`src/rtl/mem_access_pkg.sv`:
```
// Shared types for the memory stage: pipeline records, data-bus request/response, access sizes.
// Used by mem_access and readdata_align.
package mem_access_pkg;
  localparam int DATA_W = 64;
  localparam int ADDR_W = 64;
  localparam int STRB_W = DATA_W / 8;

  typedef logic [DATA_W-1:0] word_t;
  typedef logic [ADDR_W-1:0] addr_t;

  typedef enum logic [1:0] {MSIZE1 = 2'd0, MSIZE2 = 2'd1, MSIZE4 = 2'd2, MSIZE8 = 2'd3} msize_t;

  typedef struct packed {
    logic   memread;
    logic   memwrite;
    msize_t msize;
    logic   memsext;
  } control_t;

  typedef struct packed {
    logic       valid;
    logic [4:0] dst;
    control_t   ctl;
    word_t      aluout;
    word_t      srcb;
  } execute_data_t;

  typedef struct packed {
    logic       valid;
    logic [4:0] dst;
    control_t   ctl;
    word_t      result;
    addr_t      addr;
  } memory_data_t;

  typedef struct packed {
    logic              valid;
    addr_t             addr;
    msize_t            size;
    logic [STRB_W-1:0] strobe;
    word_t             data;
  } dbus_req_t;

  typedef struct packed {
    logic  addr_ok;
    logic  data_ok;
    word_t data;
  } dbus_resp_t;

  typedef enum logic {ST_IDLE = 1'b0, ST_WAIT = 1'b1} mstate_t;

  // Address bits that must be zero for a naturally aligned access.
  function automatic logic [2:0] size_mask(input msize_t s);
    case (s)
      MSIZE1:  return 3'b000;
      MSIZE2:  return 3'b001;
      MSIZE4:  return 3'b011;
      default: return 3'b111;
    endcase
  endfunction

  function automatic logic [STRB_W-1:0] size_strobe(input msize_t s);
    case (s)
      MSIZE1:  return 8'h01;
      MSIZE2:  return 8'h03;
      MSIZE4:  return 8'h0F;
      default: return 8'hFF;
    endcase
  endfunction
endpackage

```
`src/rtl/mem_access_readdata_align.sv`:
```
// Load-data lane alignment: shifts the addressed bytes down to bit 0, then
// truncates to the access size with sign or zero extension.
module readdata_align
  import mem_access_pkg::*;
(
  input  word_t      i_raw,
  input  logic [2:0] i_addr_lo,
  input  msize_t     i_size,
  input  logic       i_sext,
  output word_t      o_data
);
  word_t w_sh;

  assign w_sh = i_raw >> {i_addr_lo, 3'b000};

  always_comb begin
    o_data = w_sh;
    case (i_size)
      MSIZE1: o_data = i_sext ? {{(DATA_W-8){w_sh[7]}}, w_sh[7:0]}
                              : {{(DATA_W-8){1'b0}}, w_sh[7:0]};
      MSIZE2: o_data = i_sext ? {{(DATA_W-16){w_sh[15]}}, w_sh[15:0]}
                              : {{(DATA_W-16){1'b0}}, w_sh[15:0]};
      MSIZE4: o_data = i_sext ? {{(DATA_W-32){w_sh[31]}}, w_sh[31:0]}
                              : {{(DATA_W-32){1'b0}}, w_sh[31:0]};
      MSIZE8: o_data = w_sh;
    endcase
  end
endmodule

```
`src/rtl/mem_access.sv`:
```
// Memory stage: issues dbus loads/stores, aligns load data, registers dataM.
// Optional MEM_MISALIGN_TRAP_EN: misaligned accesses trap instead of being force-aligned.
//
//  state   | meaning
//  --------+-------------------------------------------------------------
//  ST_IDLE | accepting dataE; a memory op drives dreq combinationally
//  ST_WAIT | request outstanding; dreq replayed from latched copy
module mem_access
  import mem_access_pkg::*;
(
  input  logic          clk,
  input  logic          resetn,
  input  execute_data_t dataE,
  input  logic          flush,
  output dbus_req_t     dreq,
  input  dbus_resp_t    dresp,
  output logic          stall_m,
  output logic          misalign,
  output memory_data_t  dataM
);
  mstate_t      r_state;
  dbus_req_t    r_req;
  logic [4:0]   r_dst;
  control_t     r_ctl;
  word_t        r_aluout;
  logic         r_drop;
  logic         r_misalign;
  memory_data_t r_dataM;

  logic       w_memop;
  logic       w_misal;
  logic       w_issue;
  logic [2:0] w_lo_mask;
  addr_t      w_addr;
  dbus_req_t  w_new_req;
  word_t      w_load;
  logic [2:0] w_algn_lo;
  msize_t     w_algn_size;
  logic       w_algn_sext;
  logic       w_unused;

  assign w_memop   = dataE.valid & (dataE.ctl.memread | dataE.ctl.memwrite);
  assign w_lo_mask = size_mask(dataE.ctl.msize);

`ifdef MEM_MISALIGN_TRAP_EN
  assign w_misal  = w_memop & (|(dataE.aluout[2:0] & w_lo_mask));
  assign w_addr   = dataE.aluout;
  assign misalign = r_misalign;
`else
  assign w_misal  = 1'b0;
  assign w_addr   = {dataE.aluout[ADDR_W-1:3], dataE.aluout[2:0] & ~w_lo_mask};
  assign misalign = 1'b0;
`endif

  // Gated by resetn so a request vanishes the moment reset is asserted.
  assign w_issue = resetn & (r_state == ST_IDLE) & w_memop & ~w_misal & ~flush;
  assign stall_m = resetn & ((r_state == ST_WAIT) | (w_memop & ~w_misal));

  always_comb begin
    w_new_req       = '0;
    w_new_req.valid = 1'b1;
    w_new_req.addr  = w_addr;
    w_new_req.size  = dataE.ctl.msize;
    if (dataE.ctl.memwrite) begin
      w_new_req.strobe = size_strobe(dataE.ctl.msize) << w_addr[2:0];
      w_new_req.data   = dataE.srcb << {w_addr[2:0], 3'b000};
    end
  end

  always_comb begin
    dreq = '0;
    if (r_state == ST_WAIT) dreq = r_req;
    else if (w_issue)       dreq = w_new_req;
  end

  assign w_algn_lo   = (r_state == ST_WAIT) ? r_req.addr[2:0] : w_addr[2:0];
  assign w_algn_size = (r_state == ST_WAIT) ? r_ctl.msize     : dataE.ctl.msize;
  assign w_algn_sext = (r_state == ST_WAIT) ? r_ctl.memsext   : dataE.ctl.memsext;

  readdata_align u_align (
    .i_raw     (dresp.data),
    .i_addr_lo (w_algn_lo),
    .i_size    (w_algn_size),
    .i_sext    (w_algn_sext),
    .o_data    (w_load)
  );

  assign w_unused = ^{dresp.addr_ok, r_misalign};

  always_ff @(posedge clk or negedge resetn) begin
    if (!resetn) begin
      r_state    <= ST_IDLE;
      r_req      <= '0;
      r_dst      <= '0;
      r_ctl      <= '0;
      r_aluout   <= '0;
      r_drop     <= 1'b0;
      r_misalign <= 1'b0;
      r_dataM    <= '0;
    end else begin
      r_misalign <= 1'b0;
      r_dataM    <= '0;
      case (r_state)
        ST_IDLE: begin
          if (w_issue) begin
            if (dresp.data_ok) begin
              r_dataM.valid  <= 1'b1;
              r_dataM.dst    <= dataE.dst;
              r_dataM.ctl    <= dataE.ctl;
              r_dataM.result <= dataE.ctl.memwrite ? dataE.aluout : w_load;
              r_dataM.addr   <= dataE.aluout;
            end else begin
              r_state  <= ST_WAIT;
              r_req    <= w_new_req;
              r_dst    <= dataE.dst;
              r_ctl    <= dataE.ctl;
              r_aluout <= dataE.aluout;
              r_drop   <= 1'b0;
            end
          end else if (dataE.valid && !flush) begin
            // ALU result, or a trapped misaligned access reporting its address
            r_dataM.valid  <= 1'b1;
            r_dataM.dst    <= dataE.dst;
            r_dataM.ctl    <= dataE.ctl;
            r_dataM.result <= dataE.aluout;
            r_dataM.addr   <= dataE.aluout;
            r_misalign     <= w_misal;
          end
        end
        ST_WAIT: begin
          if (dresp.data_ok) begin
            r_state        <= ST_IDLE;
            r_drop         <= 1'b0;
            r_dataM.valid  <= ~(r_drop | flush);
            r_dataM.dst    <= r_dst;
            r_dataM.ctl    <= r_ctl;
            r_dataM.result <= r_ctl.memwrite ? r_aluout : w_load;
            r_dataM.addr   <= r_aluout;
          end else if (flush) begin
            r_drop <= 1'b1;
          end
        end
        default: r_state <= ST_IDLE;
      endcase
    end
  end

  assign dataM = r_dataM;
endmodule

```
`config.mk`:
```
export PLATFORM = asap7
export DESIGN_NAME = mem_access
export DESIGN_NICKNAME = d
export VERILOG_FILES = /design/src/rtl/mem_access_pkg.sv /design/src/rtl/mem_access_readdata_align.sv /design/src/rtl/mem_access.sv
export SDC_FILE = /design/constraint.sdc
export NUM_CORES = 1
export LEC_CHECK = 0
export ABC_AREA = 0
export BUFFER_PORTS_ARGS = -buffer_cell BUFx2_ASAP7_75t_R
export CORE_UTILIZATION = 55
export CORNER = BC
export CTS_BUF_LIST = BUFx8_ASAP7_75t_R
export CTS_CLUSTER_DIAMETER = 15
export DETAILED_ROUTE_END_ITERATION = 10
export PLACE_DENSITY = 0.92
export SLEW_MARGIN = 20
export SYNTH_ARGS = -nofsm -noshare
export SYNTH_HDL_FRONTEND = slang
export SYNTH_SLANG_ARGS = --single-unit
```
`constraint.sdc`:
```
# times in ps, capacitances in fF
create_clock -name clk -period 322 [get_ports clk]
set_input_delay 64.4 -clock clk [delete_from_list [all_inputs] [get_ports clk]]
set_output_delay 64.4 -clock clk [all_outputs]
set_load 0.5 [all_outputs]
```
==> results of run 1 <==
-- area by class of cell --
class,count,area (sq um),area share
tie,292,12.8,0.0364
inverter,273,12.0,0.0342
clock buffer,43,7.52,0.0214
tap,166,4.84,0.0138
sequential,291,110,0.315
multi-input combinational,1378,145,0.413
clock inverter,17,0.933,0.00266
timing repair buffer,680,57.5,0.164
-- worst min path at each step --
stage	start	endpoint	slack, ps	cells past startpoint
2_1_floorplan	r_req[138]	r_req[138]	38	1
3_3_place_gp	r_req[138]	r_req[138]	40	1
3_5_place_dp	r_req[138]	r_req[138]	40	1
4_1_cts	dataE[137]	dataM[137]	12	2
5_1_grt	dataE[137]	dataM[137]	11	2
6_report	dataE[137]	dataM[137]	14	2
-- logic make-up after synthesis --
kind of cell | after synthesis
flip-flops | 291
AO/OA/AOI/OAI | 840
buffers and inverters | 506
other | 2
AND/OR/NAND/NOR | 536
-- through the flow --
| step | instance area, sq um | TNS (ps) | setup slack [ps] | utilization |
|---|---|---|---|---|
| final | 351 | -169 | -11.5 | 0.690 |
| after global routing | 351 | -276 | -11.8 | 0.690 |
| after CTS | 347 | -138 | -5.55 | 0.683 |
| after detailed placement | 336 | -26.5 | -2.42 | 0.662 |
| after global placement | 336 | -4.99 | -1.18 | 0.662 |
| after floorplan | 296 | 0 | 5.26 | - |
-- registers in the layout, indices dropped and copies added (netlist names) --
signal	cells
r_req	137
r_ctl	5
r_dst	5
r_drop	1
dataM	139
r_aluout	3
r_state	1
-- routing by layer --
layer,GRT usage,wire length [um],share of wire,up-vias
M1,-,-,-,9205
M2,0.359,2410,0.26,14072
M3,0.360,4610,0.50,3373
M4,0.0648,1690,0.18,506
M5,0.0666,592,0.064,10
M6,0.000101,2,0.00022,2
M7,0.000182,0,0,-
-- power by group through the flow --
stage	Combinational [mW]	Clock [mW]	Sequential, mW
final	1.32	1.12	1.31
after global routing	1.36	1.16	1.31
after CTS	1.28	1.12	1.30
after detailed placement	1.26	0	1.33
after global placement	1.24	0	1.32
after floorplan	0.926	0	1.31
-- cell usage after synthesis --
| master | count | area [sq um] |
|---|---|---|
| AND2x2_ASAP7_75t_R | 189 | 16.5 |
| AND3x1_ASAP7_75t_R | 152 | 13.3 |
| AND4x1_ASAP7_75t_R | 12 | 1.22 |
| AO211x2_ASAP7_75t_R | 1 | 0.233 |
| AO21x1_ASAP7_75t_R | 291 | 25.5 |
| AO221x1_ASAP7_75t_R | 25 | 3.65 |
| AO222x2_ASAP7_75t_R | 20 | 3.50 |
| AO22x1_ASAP7_75t_R | 130 | 17.1 |
| AO31x2_ASAP7_75t_R | 1 | 0.233 |
| AO32x1_ASAP7_75t_R | 139 | 16.2 |
| AOI21x1_ASAP7_75t_R | 9 | 1.05 |
| AOI22x1_ASAP7_75t_R | 16 | 2.33 |
| BUFx2_ASAP7_75t_R | 215 | 15.7 |
| BUFx3_ASAP7_75t_R | 4 | 0.350 |
| BUFx4f_ASAP7_75t_R | 3 | 0.350 |
| BUFx6f_ASAP7_75t_R | 11 | 1.60 |
| DFFASRHQNx1_ASAP7_75t_R | 291 | 110 |
| INVx1_ASAP7_75t_R | 273 | 11.9 |
| NAND2x1_ASAP7_75t_R | 47 | 4.11 |
| NOR2x1_ASAP7_75t_R | 8 | 0.700 |
| OA211x2_ASAP7_75t_R | 80 | 9.33 |
| OA21x2_ASAP7_75t_R | 65 | 6.63 |
| OA221x2_ASAP7_75t_R | 1 | 0.233 |
| OA222x2_ASAP7_75t_R | 1 | 0.175 |
| OA31x2_ASAP7_75t_R | 1 | 0.219 |
| OAI21x1_ASAP7_75t_R | 15 | 1.75 |
| OAI22x1_ASAP7_75t_R | 45 | 6.56 |
| OR2x2_ASAP7_75t_R | 24 | 2.10 |
| OR3x1_ASAP7_75t_R | 38 | 3.32 |
| OR4x1_ASAP7_75t_R | 18 | 1.84 |
| OR5x1_ASAP7_75t_R | 48 | 5.60 |
| TIEHIx1_ASAP7_75t_R | 1 | 0.0437 |
| TIELOx1_ASAP7_75t_R | 1 | 0.0437 |
-- worst max-delay path, stage by stage (launching register included) --
cell and delay [ps]:
DFFASRHQNx1_ASAP7_75t_R 48, BUFx3_ASAP7_75t_R 17, BUFx3_ASAP7_75t_R 14, INVx3_ASAP7_75t_R 9
BUFx10_ASAP7_75t_R 22, AO22x2_ASAP7_75t_R 39, BUFx2_ASAP7_75t_R 14
-- repair_timing --
| action | in CTS | in global routing |
|---|---|---|
| endpoints found under the hold margin | 0 | 0 |
| setup endpoints to repair | 140 | 117 |
| setup buffers | 9 | 8 |
| pin swaps | 8 | 28 |
| resized for setup | 32 | 76 |
| cloned | 5 | 7 |
==> impl_metrics.sql, run 1 <==
INSERT INTO impl_metrics (metric_group, metric, value, unit) VALUES
('status', 'status', 'finished, violations left', ''),
('status', 'failed_checks', 'negative setup slack', ''),
('yosys', 'synth_xor_area_frac', '0', ''),
('sta', 'slew_headroom', '0.363', ''),
('critical_path', 'critical_path.endpoint', 'dreq[96]', ''),
('critical_path', 'worstReg2RegEnd', 'dataM[124]', ''),
('global_route', 'grt_start_max_net_pins', '106', ''),
('min_path', 'worst_hold_path_type', 'input pin to flip-flop', ''),
('cts', 'htree_num_levels', '2', ''),
('sta', 'rsz0062_at_grt', 'yes', ''),
('cells_and_area', 'diodes', '0', ''),
('cells_and_area', 'layout_commonest_cell', 'BUFx2_ASAP7_75t_R', ''),
('cts', 'clockBufferDepth', '3', ''),
('critical_path', 'timing.rr.start', 'r_state', ''),
('sta', 'postLayoutSetupSlackWorst', '-11.5', 'ps'),
('yosys', 'synth_seq_area_share', '0.389', ''),
('power_and_ir_drop', 'design_power_total', '3.75', 'mW'),
('sta', 'min_period_over_period', '1.04', ''),
('global_route', 'grt_pass1_wl', '13400', 'um'),
('yosys', 'synth_compound_gate_area_share', '0.334', ''),
('power_and_ir_drop', 'power.share.clock', '0.300', ''),
('critical_path', 'worstSetupStartpoint', 'r_state', ''),
('cells_and_area', 'most-common-layout-cells', '465 x BUFx2_ASAP7_75t_R, 291 x DFFASRHQNx1_ASAP7_75t_R, 291 x TIEHIx1_ASAP7_75t_R', ''),
('cts', 'number_of_cts_inserted_buffers', '36', ''),
('cells_and_area', 'final_cells', '3140', ''),
('die', 'rows', '83', ''),
('sta', 'finClkSkew', '3.15', 'ps'),
('placed_design', 'place_congestion', '0.648', ''),
('global_route', 'number_of_global_route_vias_before_repair', '23743', ''),
('power_and_ir_drop', 'power_per_cell_area', '10700', 'mW/mm^2'),
('route', 'vias_per_cell', '8.65', ''),
('critical_path', 'rrSetupSlack', '-0.3', 'ps'),
('power_and_ir_drop', 'switching_share', '0.344', ''),
('route', 'route.detailed.wl_per_inst', '2.96', 'um'),
('critical_path', 'type_of_destination_of_the_critical_path', 'primary output', ''),
('cts', 'path_clk_slew', '11', 'ps'),
('sta', 'post-route-min-period', '334', 'ps'),
('sta', 'final.hold.worst_slack', '14.2', 'ps'),
('run', 'cap_viol_max_count', '0', ''),
('cells_and_area', 'area_growth', '23.6', '%'),
('critical_path', 'critical_path_class', 'flip-flop to primary output', ''),
('critical_path', 'rr_worst_depth', '11', ''),
('critical_path', 'maximum_fanout_along_the_worst_path', '81', ''),
('yosys', 'synthesis.area_per_instance', '0.130', 'sq um'),
('die', 'die_span_in_y', '24.7', 'um'),
('critical_path', 'critical_path_required', '258', 'ps'),
('sta', 'setup_violations', '30', ''),
('die', 'die_width', '24.7', 'um'),
('die', 'floorplan.core_area', '508', 'sq um'),
('critical_path', 'crit_arrival', '269', 'ps'),
('cts', 'worstSkewPairLatency', '63', 'ps'),
('die', 'floorplan.initialDensity', '0.558', ''),
('cells_and_area', 'post_route_cells_drive_above_1_share', '0.388', ''),
('route', 'routed-via-count', '27168', ''),
('sta', 'max_slew.worst_pin.slew', '204', 'ps'),
('cts', 'cts_root_buffer', 'BUFx8_ASAP7_75t_R', ''),
('cells_and_area', 'final.fill_count', '2365', ''),
('sta', 'maxClockFrequency', '3000', 'MHz'),
('critical_path', 'start_kind', 'flip-flop', ''),
('cts', 'clock_tree_from_tritoncts', 'built', ''),
('die', 'io-pin-count', '488', ''),
('power_and_ir_drop', 'cellInternalPower', '2.46', 'mW'),
('yosys', 'synth_comb_area_leader', 'compound AO/OA/AOI/OAI gates', ''),
('power_and_ir_drop', 'combPwrFrac', '0.352', ''),
('route', 'drt.antenna.violating_nets', '0', ''),
('placed_design', 'placedCellCount', '3053', ''),
('yosys', 'synthesis.instances', '2175', ''),
('yosys', 'distinct_cell_type_count_after_synthesis', '33', ''),
('yosys', 'synth_adder_area_share', '0', ''),
('route', 'drt_wl_total', '9290', 'um'),
('power_and_ir_drop', 'power_leakage', '197', 'nW');
(Power assumes the default switching activity.)
==> inputs of run 2 (changes only) <==
--- a/config.mk
+++ b/config.mk
@@ -7,12 +7,13 @@
 export LEC_CHECK = 0
 export ABC_AREA = 0
 export BUFFER_PORTS_ARGS = -buffer_cell BUFx2_ASAP7_75t_R
-export CORE_UTILIZATION = 55
+export CORE_ASPECT_RATIO = 0.9
+export CORE_UTILIZATION = 40
 export CORNER = BC
 export CTS_BUF_LIST = BUFx8_ASAP7_75t_R
 export CTS_CLUSTER_DIAMETER = 15
 export DETAILED_ROUTE_END_ITERATION = 10
-export PLACE_DENSITY = 0.92
+export PLACE_DENSITY = 0.74
 export SLEW_MARGIN = 20
 export SYNTH_ARGS = -nofsm -noshare
 export SYNTH_HDL_FRONTEND = slang
==> run 2 against run 1 <==
The run still ends with negative setup slack unresolved. Worst hold slack got worse by 4.9 ps. Global-route usage decreased by 3.6 points. Combinational power increased by 3%. Worst setup slack improved by 7.2 ps. Die area increased by 34%. First-iteration DRC count decreased by 20%. Via count decreased by 0.27%. Flip-flop and latch count unchanged. Sequential power about the same. Cell area increased by 2.2%. Total power increased by 1.7%. Non-clock buffer count increased by 23. Critical endpoint is now dreq[2].
==> impl_metrics.sql, run 2 (same netlist as run 1, synthesis figures left out) <==
INSERT INTO impl_metrics (metric_group, metric, value, unit) VALUES
('die', 'io-pin-count', '488', ''),
('global_route', 'number_of_global_route_vias_before_repair', '23508', ''),
('cts', 'cts_root_buffer', 'BUFx8_ASAP7_75t_R', ''),
('placed_design', 'placedCellCount', '3119', ''),
('sta', 'hold_violations', '0', ''),
('die', 'die_width', '30.1', 'um'),
('min_path', 'worst_hold_path_type', 'input pin to asynchronous set/reset pin', ''),
('cells_and_area', 'final.fill_count', '3581', ''),
('cts', 'number_of_cts_inserted_buffers', '37', ''),
('critical_path', 'critical_path_required', '258', 'ps'),
('power_and_ir_drop', 'power_leakage', '207', 'nW'),
('placed_design', 'port_buffers', '485', ''),
('cts', 'clockBufferDepth', '3', ''),
('die', 'die_span_in_y', '27.3', 'um'),
('global_route', 'grt_pass1_wl', '13900', 'um'),
('power_and_ir_drop', 'peakVddDrop', '4.19', 'mV'),
('die', 'rows', '93', ''),
('placed_design', 'place_ws', '-7.71', 'ps'),
('cts', 'numClockSinks', '291', ''),
('critical_path', 'crit_arrival', '262', 'ps'),
('route', 'drcViolationCount', '0', ''),
('cells_and_area', 'diodes', '0', ''),
('global_route', 'globalRoute.totalOverflow', '0', ''),
('critical_path', 'maximum_fanout_along_the_worst_path', '5', ''),
('critical_path', 'start_kind', 'flip-flop', ''),
('die', 'floorplan.core_area', '704', 'sq um'),
('cells_and_area', 'finish.net_count', '3184', ''),
('route', 'drt.antenna.violating_nets', '0', ''),
('route', 'route.detailed.wl_per_inst', '3.08', 'um'),
('sta', 'slew_headroom', '0.337', ''),
('cts', 'worstSkewPairLatency', '64', 'ps'),
('placed_design', 'place_hpwl', '7220', 'um'),
('cells_and_area', 'final_cells', '3235', ''),
('route', 'routed-via-count', '27095', ''),
('cts', 'htree_num_levels', '2', ''),
('die', 'floorplan.initialDensity', '0.403', ''),
('route', 'drt_wl_total', '9980', 'um'),
('sta', 'finalMaxSlewViolations', '0', ''),
('route', 'vias_per_cell', '8.38', ''),
('placed_design', 'place_congestion', '0.619', ''),
('global_route', 'groute.usage.overall', '0.137', ''),
('sta', 'post-route-min-period', '326', 'ps'),
('cells_and_area', 'most-common-layout-cells', '395 x BUFx2_ASAP7_75t_R, 291 x DFFASRHQNx1_ASAP7_75t_R, 291 x TIEHIx1_ASAP7_75t_R', ''),
('route', 'first_pass_iters', '4', ''),
('cts', 'clock_tree_from_tritoncts', 'built', ''),
('cts', 'path_clk_slew', '12', 'ps'),
('status', 'status', 'finished, violations left', ''),
('sta', 'final.hold.worst_slack', '9.24', 'ps'),
('cells_and_area', 'area_growth', '26.4', '%'),
('sta', 'setup_violations', '29', ''),
('global_route', 'grt_start_max_net_pins', '110', ''),
('sta', 'rsz0062_at_grt', 'yes', ''),
('sta', 'min_period_over_period', '1.01', ''),
('critical_path', 'type_of_destination_of_the_critical_path', 'primary output', ''),
('cells_and_area', 'layout_commonest_cell', 'BUFx2_ASAP7_75t_R', ''),
('power_and_ir_drop', 'power_per_cell_area', '10600', 'mW/mm^2'),
('status', 'failed_checks', 'negative setup slack', ''),
('sta', 'finClkSkew', '4.55', 'ps'),
('cells_and_area', 'post_route_cells_drive_above_1_share', '0.411', ''),
('run', 'cap_viol_max_count', '0', ''),
('sta', 'maxClockFrequency', '3060', 'MHz'),
('sta', 'postLayoutSetupSlackWorst', '-4.27', 'ps'),
('die', 'dieArea', '820', 'sq um'),
('critical_path', 'critical_path_class', 'flip-flop to primary output', ''),
('sta', 'max_slew.worst_pin.slew', '212', 'ps'),
('cells_and_area', 'largest_reg_flops', '139', ''),
('route', 'initialDrtViolationCount', '790', '');
-- run 2: cell types whose count changed in the layout (fill, tap and decap cells not counted), moves of 2 or more --
cell / delta
AO22x2_ASAP7_75t_R: +59
BUFx6f_ASAP7_75t_R: +19
BUFx3_ASAP7_75t_R: +67
BUFx2_ASAP7_75t_R: -70
BUFx4_ASAP7_75t_R: +4
BUFx10_ASAP7_75t_R: -3
AO21x2_ASAP7_75t_R: -6
AO21x1_ASAP7_75t_R: +6
INVx1_ASAP7_75t_R: +4
BUFx16f_ASAP7_75t_R: +2
AO22x1_ASAP7_75t_R: -59
BUFx12f_ASAP7_75t_R: +4
-- run 2: critical path, cell delays in order (launching register included) --
cell,delay (ps)
DFFASRHQNx1_ASAP7_75t_R,49
OA211x2_ASAP7_75t_R,26
AND3x4_ASAP7_75t_R,27
BUFx6f_ASAP7_75t_R,17
AND4x2_ASAP7_75t_R,30
BUFx6f_ASAP7_75t_R,16
AO22x2_ASAP7_75t_R,16
BUFx3_ASAP7_75t_R,12
-- run 2: cell type report --
cell class / count / area [sq um] / share of cell area
clock buffer: 43 / 7.52 / 0.0210
clock inverter: 22 / 1.14 / 0.00317
inverter: 273 / 12.1 / 0.0339
multi-input combinational: 1377 / 145 / 0.406
sequential: 291 / 110 / 0.308
tap: 233 / 6.79 / 0.0190
tie: 292 / 12.8 / 0.0356
timing repair buffer: 703 / 62.3 / 0.174
timing repair inverter: 1 / 0.0875 / 0.000244
-- run 2: report_power, final --
group / switching (mW) / internal (mW) / leakage, nW / total, mW
Sequential: 0.0982 / 1.21 / 31.3 / 1.30
Combinational: 0.695 / 0.662 / 169 / 1.36
Clock: 0.529 / 0.620 / 7.10 / 1.15
Total: 1.32 / 2.49 / 207 / 3.81
-- run 2: routing by layer --
metal / part of all wire / routed length, um / GRT usage
M2: 0.31 / 3100 / 0.298
M3: 0.47 / 4730 / 0.274
M4: 0.16 / 1590 / 0.0532
M5: 0.055 / 553 / 0.0460
M6: 0 / 0 / 0
M7: 0 / 0 / 0
-- run 2: final timing paths --
| path | start | end | slack, ps | cells past startpoint |
|---|---|---|---|---|
| min in group clk | dataE[135] | dataM[135] | 14 | 2 |
| max in group asynchronous | resetn | dataM[33] | 111 | 4 |
| worst max-delay path | r_state | dreq[2] | -4 | 7 |
| worst max register to register | r_state | dataM[125] | 4 | 12 |
| worst min register to register | r_req[24] | r_req[24] | 41 | 1 |
| worst min-delay path | resetn | dataM[38] | 9 | 2 |
-- run 2: stage by stage --
| stage | util | TNS [ps] | total power, mW | cell area [sq um] |
|---|---|---|---|---|
| after global placement | 0.482 | -59.8 | 2.58 | 339 |
| after CTS | 0.500 | -395 | 3.75 | 352 |
| after global routing | 0.509 | -886 | 3.91 | 358 |
| after floorplan | - | 0 | 2.23 | 296 |
| after detailed placement | 0.482 | -124 | 2.60 | 339 |
| final | 0.509 | -67.1 | 3.81 | 358 |
-- run 2: what timing repair did --
| item | 4_1_cts | 5_1_grt |
|---|---|---|
| cloned | 5 | 15 |
| pin swaps | 57 | 48 |
| gates resized for setup | 112 | 142 |
| setup buffers | 10 | 22 |
| endpoints found under the setup margin | 172 | 142 |
| hold buffers | 0 | 0 |
==> inputs of run 3 (changes only) <==
--- a/config.mk
+++ b/config.mk
@@ -13,7 +13,7 @@
 export CTS_BUF_LIST = BUFx8_ASAP7_75t_R
 export CTS_CLUSTER_DIAMETER = 15
 export DETAILED_ROUTE_END_ITERATION = 10
-export PLACE_DENSITY = 0.74
+export PLACE_DENSITY = 0.66
 export SLEW_MARGIN = 20
 export SYNTH_ARGS = -nofsm -noshare
 export SYNTH_HDL_FRONTEND = slang
==> run 3 against run 2 <==
The flow still finishes with violations (negative setup slack). Via count down 0.41%. Critical path depth is 1 higher. Worst hold slack improved by 4.0 ps. Non-clock buffer count fell by 13. Critical endpoint is now dreq[33]. Clock-buffer cell count rose by 4.
==> impl_metrics.sql, run 3 (same netlist as run 1, synthesis figures left out) <==
INSERT INTO impl_metrics (metric_group, metric, value, unit) VALUES
('status', 'status', 'finished, violations left', ''),
('status', 'failed_checks', 'negative setup slack', ''),
('power_and_ir_drop', 'peakVddDrop', '3.47', 'mV'),
('die', 'die_width', '30.1', 'um'),
('route', 'drt.antenna.violating_nets', '0', ''),
('cells_and_area', 'final_cells', '3222', ''),
('cts', 'numClockSinks', '291', ''),
('route', 'route.detailed.wl_per_inst', '3.07', 'um'),
('route', 'first_pass_iters', '4', ''),
('cts', 'cts_root_buffer', 'BUFx8_ASAP7_75t_R', ''),
('placed_design', 'place_congestion', '0.619', ''),
('sta', 'fin_setup_tns', '-93.6', 'ps'),
('die', 'dieArea', '820', 'sq um'),
('critical_path', 'type_of_destination_of_the_critical_path', 'primary output', ''),
('cts', 'number_of_cts_inserted_buffers', '36', ''),
('global_route', 'grt_pass1_wl', '14000', 'um'),
('cts', 'clock_tree_from_tritoncts', 'built', ''),
('sta', 'maxClockFrequency', '3060', 'MHz'),
('die', 'floorplan.initialDensity', '0.403', ''),
('power_and_ir_drop', 'power_leakage', '202', 'nW'),
('cts', 'htree_num_levels', '2', ''),
('global_route', 'groute.usage.overall', '0.138', ''),
('cells_and_area', 'most-common-layout-cells', '424 x BUFx2_ASAP7_75t_R, 291 x AO21x1_ASAP7_75t_R, 291 x DFFASRHQNx1_ASAP7_75t_R, 291 x TIEHIx1_ASAP7_75t_R, 280 x INVx1_ASAP7_75t_R', ''),
('global_route', 'grt_start_max_net_pins', '131', ''),
('run', 'cap_viol_max_count', '0', ''),
('sta', 'slew_headroom', '0.153', ''),
('sta', 'post-route-min-period', '327', 'ps'),
('sta', 'min_period_over_period', '1.02', ''),
('cts', 'post_cts_hold_buffer_count', '0', ''),
('critical_path', 'crit_arrival', '263', 'ps'),
('critical_path', 'start_kind', 'flip-flop', ''),
('route', 'initialDrtViolationCount', '732', ''),
('critical_path', 'maximum_fanout_along_the_worst_path', '6', ''),
('route', 'routed-via-count', '26985', ''),
('placed_design', 'place_ws', '-3.44', 'ps'),
('die', 'die_span_in_y', '27.3', 'um'),
('route', 'drt_wl_total', '9900', 'um'),
('cts', 'clockBufferDepth', '3', ''),
('cells_and_area', 'finish.net_count', '3172', ''),
('route', 'vias_per_cell', '8.38', ''),
('cts', 'path_clk_slew', '12', 'ps'),
('global_route', 'number_of_global_route_vias_before_repair', '23436', ''),
('cts', 'worstSkewPairLatency', '64', 'ps'),
('sta', 'rsz0062_at_grt', 'yes', ''),
('cells_and_area', 'diodes', '0', ''),
('cells_and_area', 'post_route_cells_drive_above_1_share', '0.399', ''),
('critical_path', 'critical_path_required', '258', 'ps'),
('power_and_ir_drop', 'power_per_cell_area', '10800', 'mW/mm^2'),
('cells_and_area', 'layout_commonest_cell', 'BUFx2_ASAP7_75t_R', ''),
('placed_design', 'placedCellCount', '3117', ''),
('die', 'rows', '93', ''),
('sta', 'setup_violations', '53', ''),
('sta', 'finClkSkew', '4.82', 'ps'),
('placed_design', 'place_hpwl', '7180', 'um'),
('die', 'io-pin-count', '488', ''),
('cells_and_area', 'area_growth', '25.5', '%'),
('cells_and_area', 'final.fill_count', '3721', ''),
('critical_path', 'critical_path_class', 'flip-flop to primary output', ''),
('placed_design', 'port_buffers', '485', ''),
('min_path', 'worst_hold_path_type', 'input pin to flip-flop', ''),
('global_route', 'globalRoute.totalOverflow', '0', ''),
('die', 'floorplan.core_area', '704', 'sq um'),
('sta', 'hold_violations', '0', ''),
('sta', 'finalMaxSlewViolations', '0', ''),
('route', 'drcViolationCount', '0', ''),
('cells_and_area', 'finalCoreUtilization', '0.506', ''),
('sta', 'postLayoutSetupSlackWorst', '-5.11', 'ps'),
('sta', 'max_slew.worst_pin.slew', '271', 'ps'),
('cells_and_area', 'largest_reg_flops', '139', '');
[run 3: changes by cell type in the layout (fill, tap and decap cells not counted), moves of 2 or more]
| cell | previous run | this run |
|---|---|---|
| NAND2x2_ASAP7_75t_R | 6 | 4 |
| AO22x1_ASAP7_75t_R | 51 | 79 |
| INVx1_ASAP7_75t_R | 284 | 280 |
| BUFx3_ASAP7_75t_R | 221 | 194 |
| BUFx8_ASAP7_75t_R | 44 | 48 |
| BUFx6f_ASAP7_75t_R | 63 | 49 |
| NAND2x1_ASAP7_75t_R | 41 | 43 |
| BUFx2_ASAP7_75t_R | 395 | 424 |
| AND2x4_ASAP7_75t_R | 3 | 1 |
| AO22x2_ASAP7_75t_R | 79 | 51 |
| AND3x4_ASAP7_75t_R | 1 | 3 |
| INVx3_ASAP7_75t_R | 3 | 1 |
| AND2x2_ASAP7_75t_R | 186 | 188 |
[run 3: area by class of cell]
class,instances,area (sq um),area share
Sequential cell,291,110,0.310
Tap cell,233,6.79,0.0191
Clock buffer,47,8.22,0.0231
Timing Repair Buffer,690,59.7,0.168
Clock inverter,16,0.846,0.00238
Tie cell,292,12.8,0.0359
Multi-Input combinational cell,1380,145,0.408
Inverter,273,12.1,0.0339
[run 3: through the flow]
| step | cell area [sq um] | hold WS (ps) | total power, mW |
|---|---|---|---|
| 2_1_floorplan | 296 | 38.4 | 2.23 |
| 3_3_place_gp | 338 | 39.4 | 2.58 |
| 3_5_place_dp | 338 | 40.4 | 2.59 |
| 4_1_cts | 353 | 8.61 | 3.80 |
| 5_1_grt | 356 | 8.65 | 3.94 |
| 6_report | 356 | 13.2 | 3.83 |
[run 3: power by group]
group	switching (mW)	internal, mW	leakage (nW)
clock network	0.519	0.670	7.58
logic	0.686	0.652	163
registers	0.0968	1.21	31.3
[run 3: timing repair]
action                     4_1_cts  5_1_grt
setup buffers                   14        9
pin swaps                       56       31
cloned                          12        7
gates resized for setup        126       62
setup endpoints to repair      159      154
[run 3: worst paths after layout]
path	cells past startpoint	from	slack, ps	endpoint
max	8	r_state	-5	dreq[33]
min	2	dataE[134]	13	dataM[134]
max reg2reg	11	r_state	0.5	dataM[66]
min reg2reg	1	r_req[19]	41	r_req[19]
max in group asynchronous	4	resetn	153	dataM[33]
min in group asynchronous	2	resetn	21	r_req[69]
[run 3: metal layers]
| layer | vias to the layer above | routed length (um) | GRT usage |
|---|---|---|---|
| M4 | 418 | 1450 | 0.0500 |
| M2 | 14756 | 3150 | 0.300 |
| M7 | - | 0 | 0 |
| M5 | 2 | 497 | 0.0416 |
| M1 | 9236 | - | - |
| M3 | 2573 | 4810 | 0.282 |
| M6 | 0 | 0 | 0 |
[run 3: worst max-delay path, stage by stage (launching register included)]
cell                     delay (ps)
DFFASRHQNx1_ASAP7_75t_R          46
BUFx6f_ASAP7_75t_R               17
OA211x2_ASAP7_75t_R              28
BUFx6f_ASAP7_75t_R               15
BUFx6f_ASAP7_75t_R               11
AND3x4_ASAP7_75t_R               17
OA211x2_ASAP7_75t_R              27
AO21x1_ASAP7_75t_R               20
BUFx3_ASAP7_75t_R                15
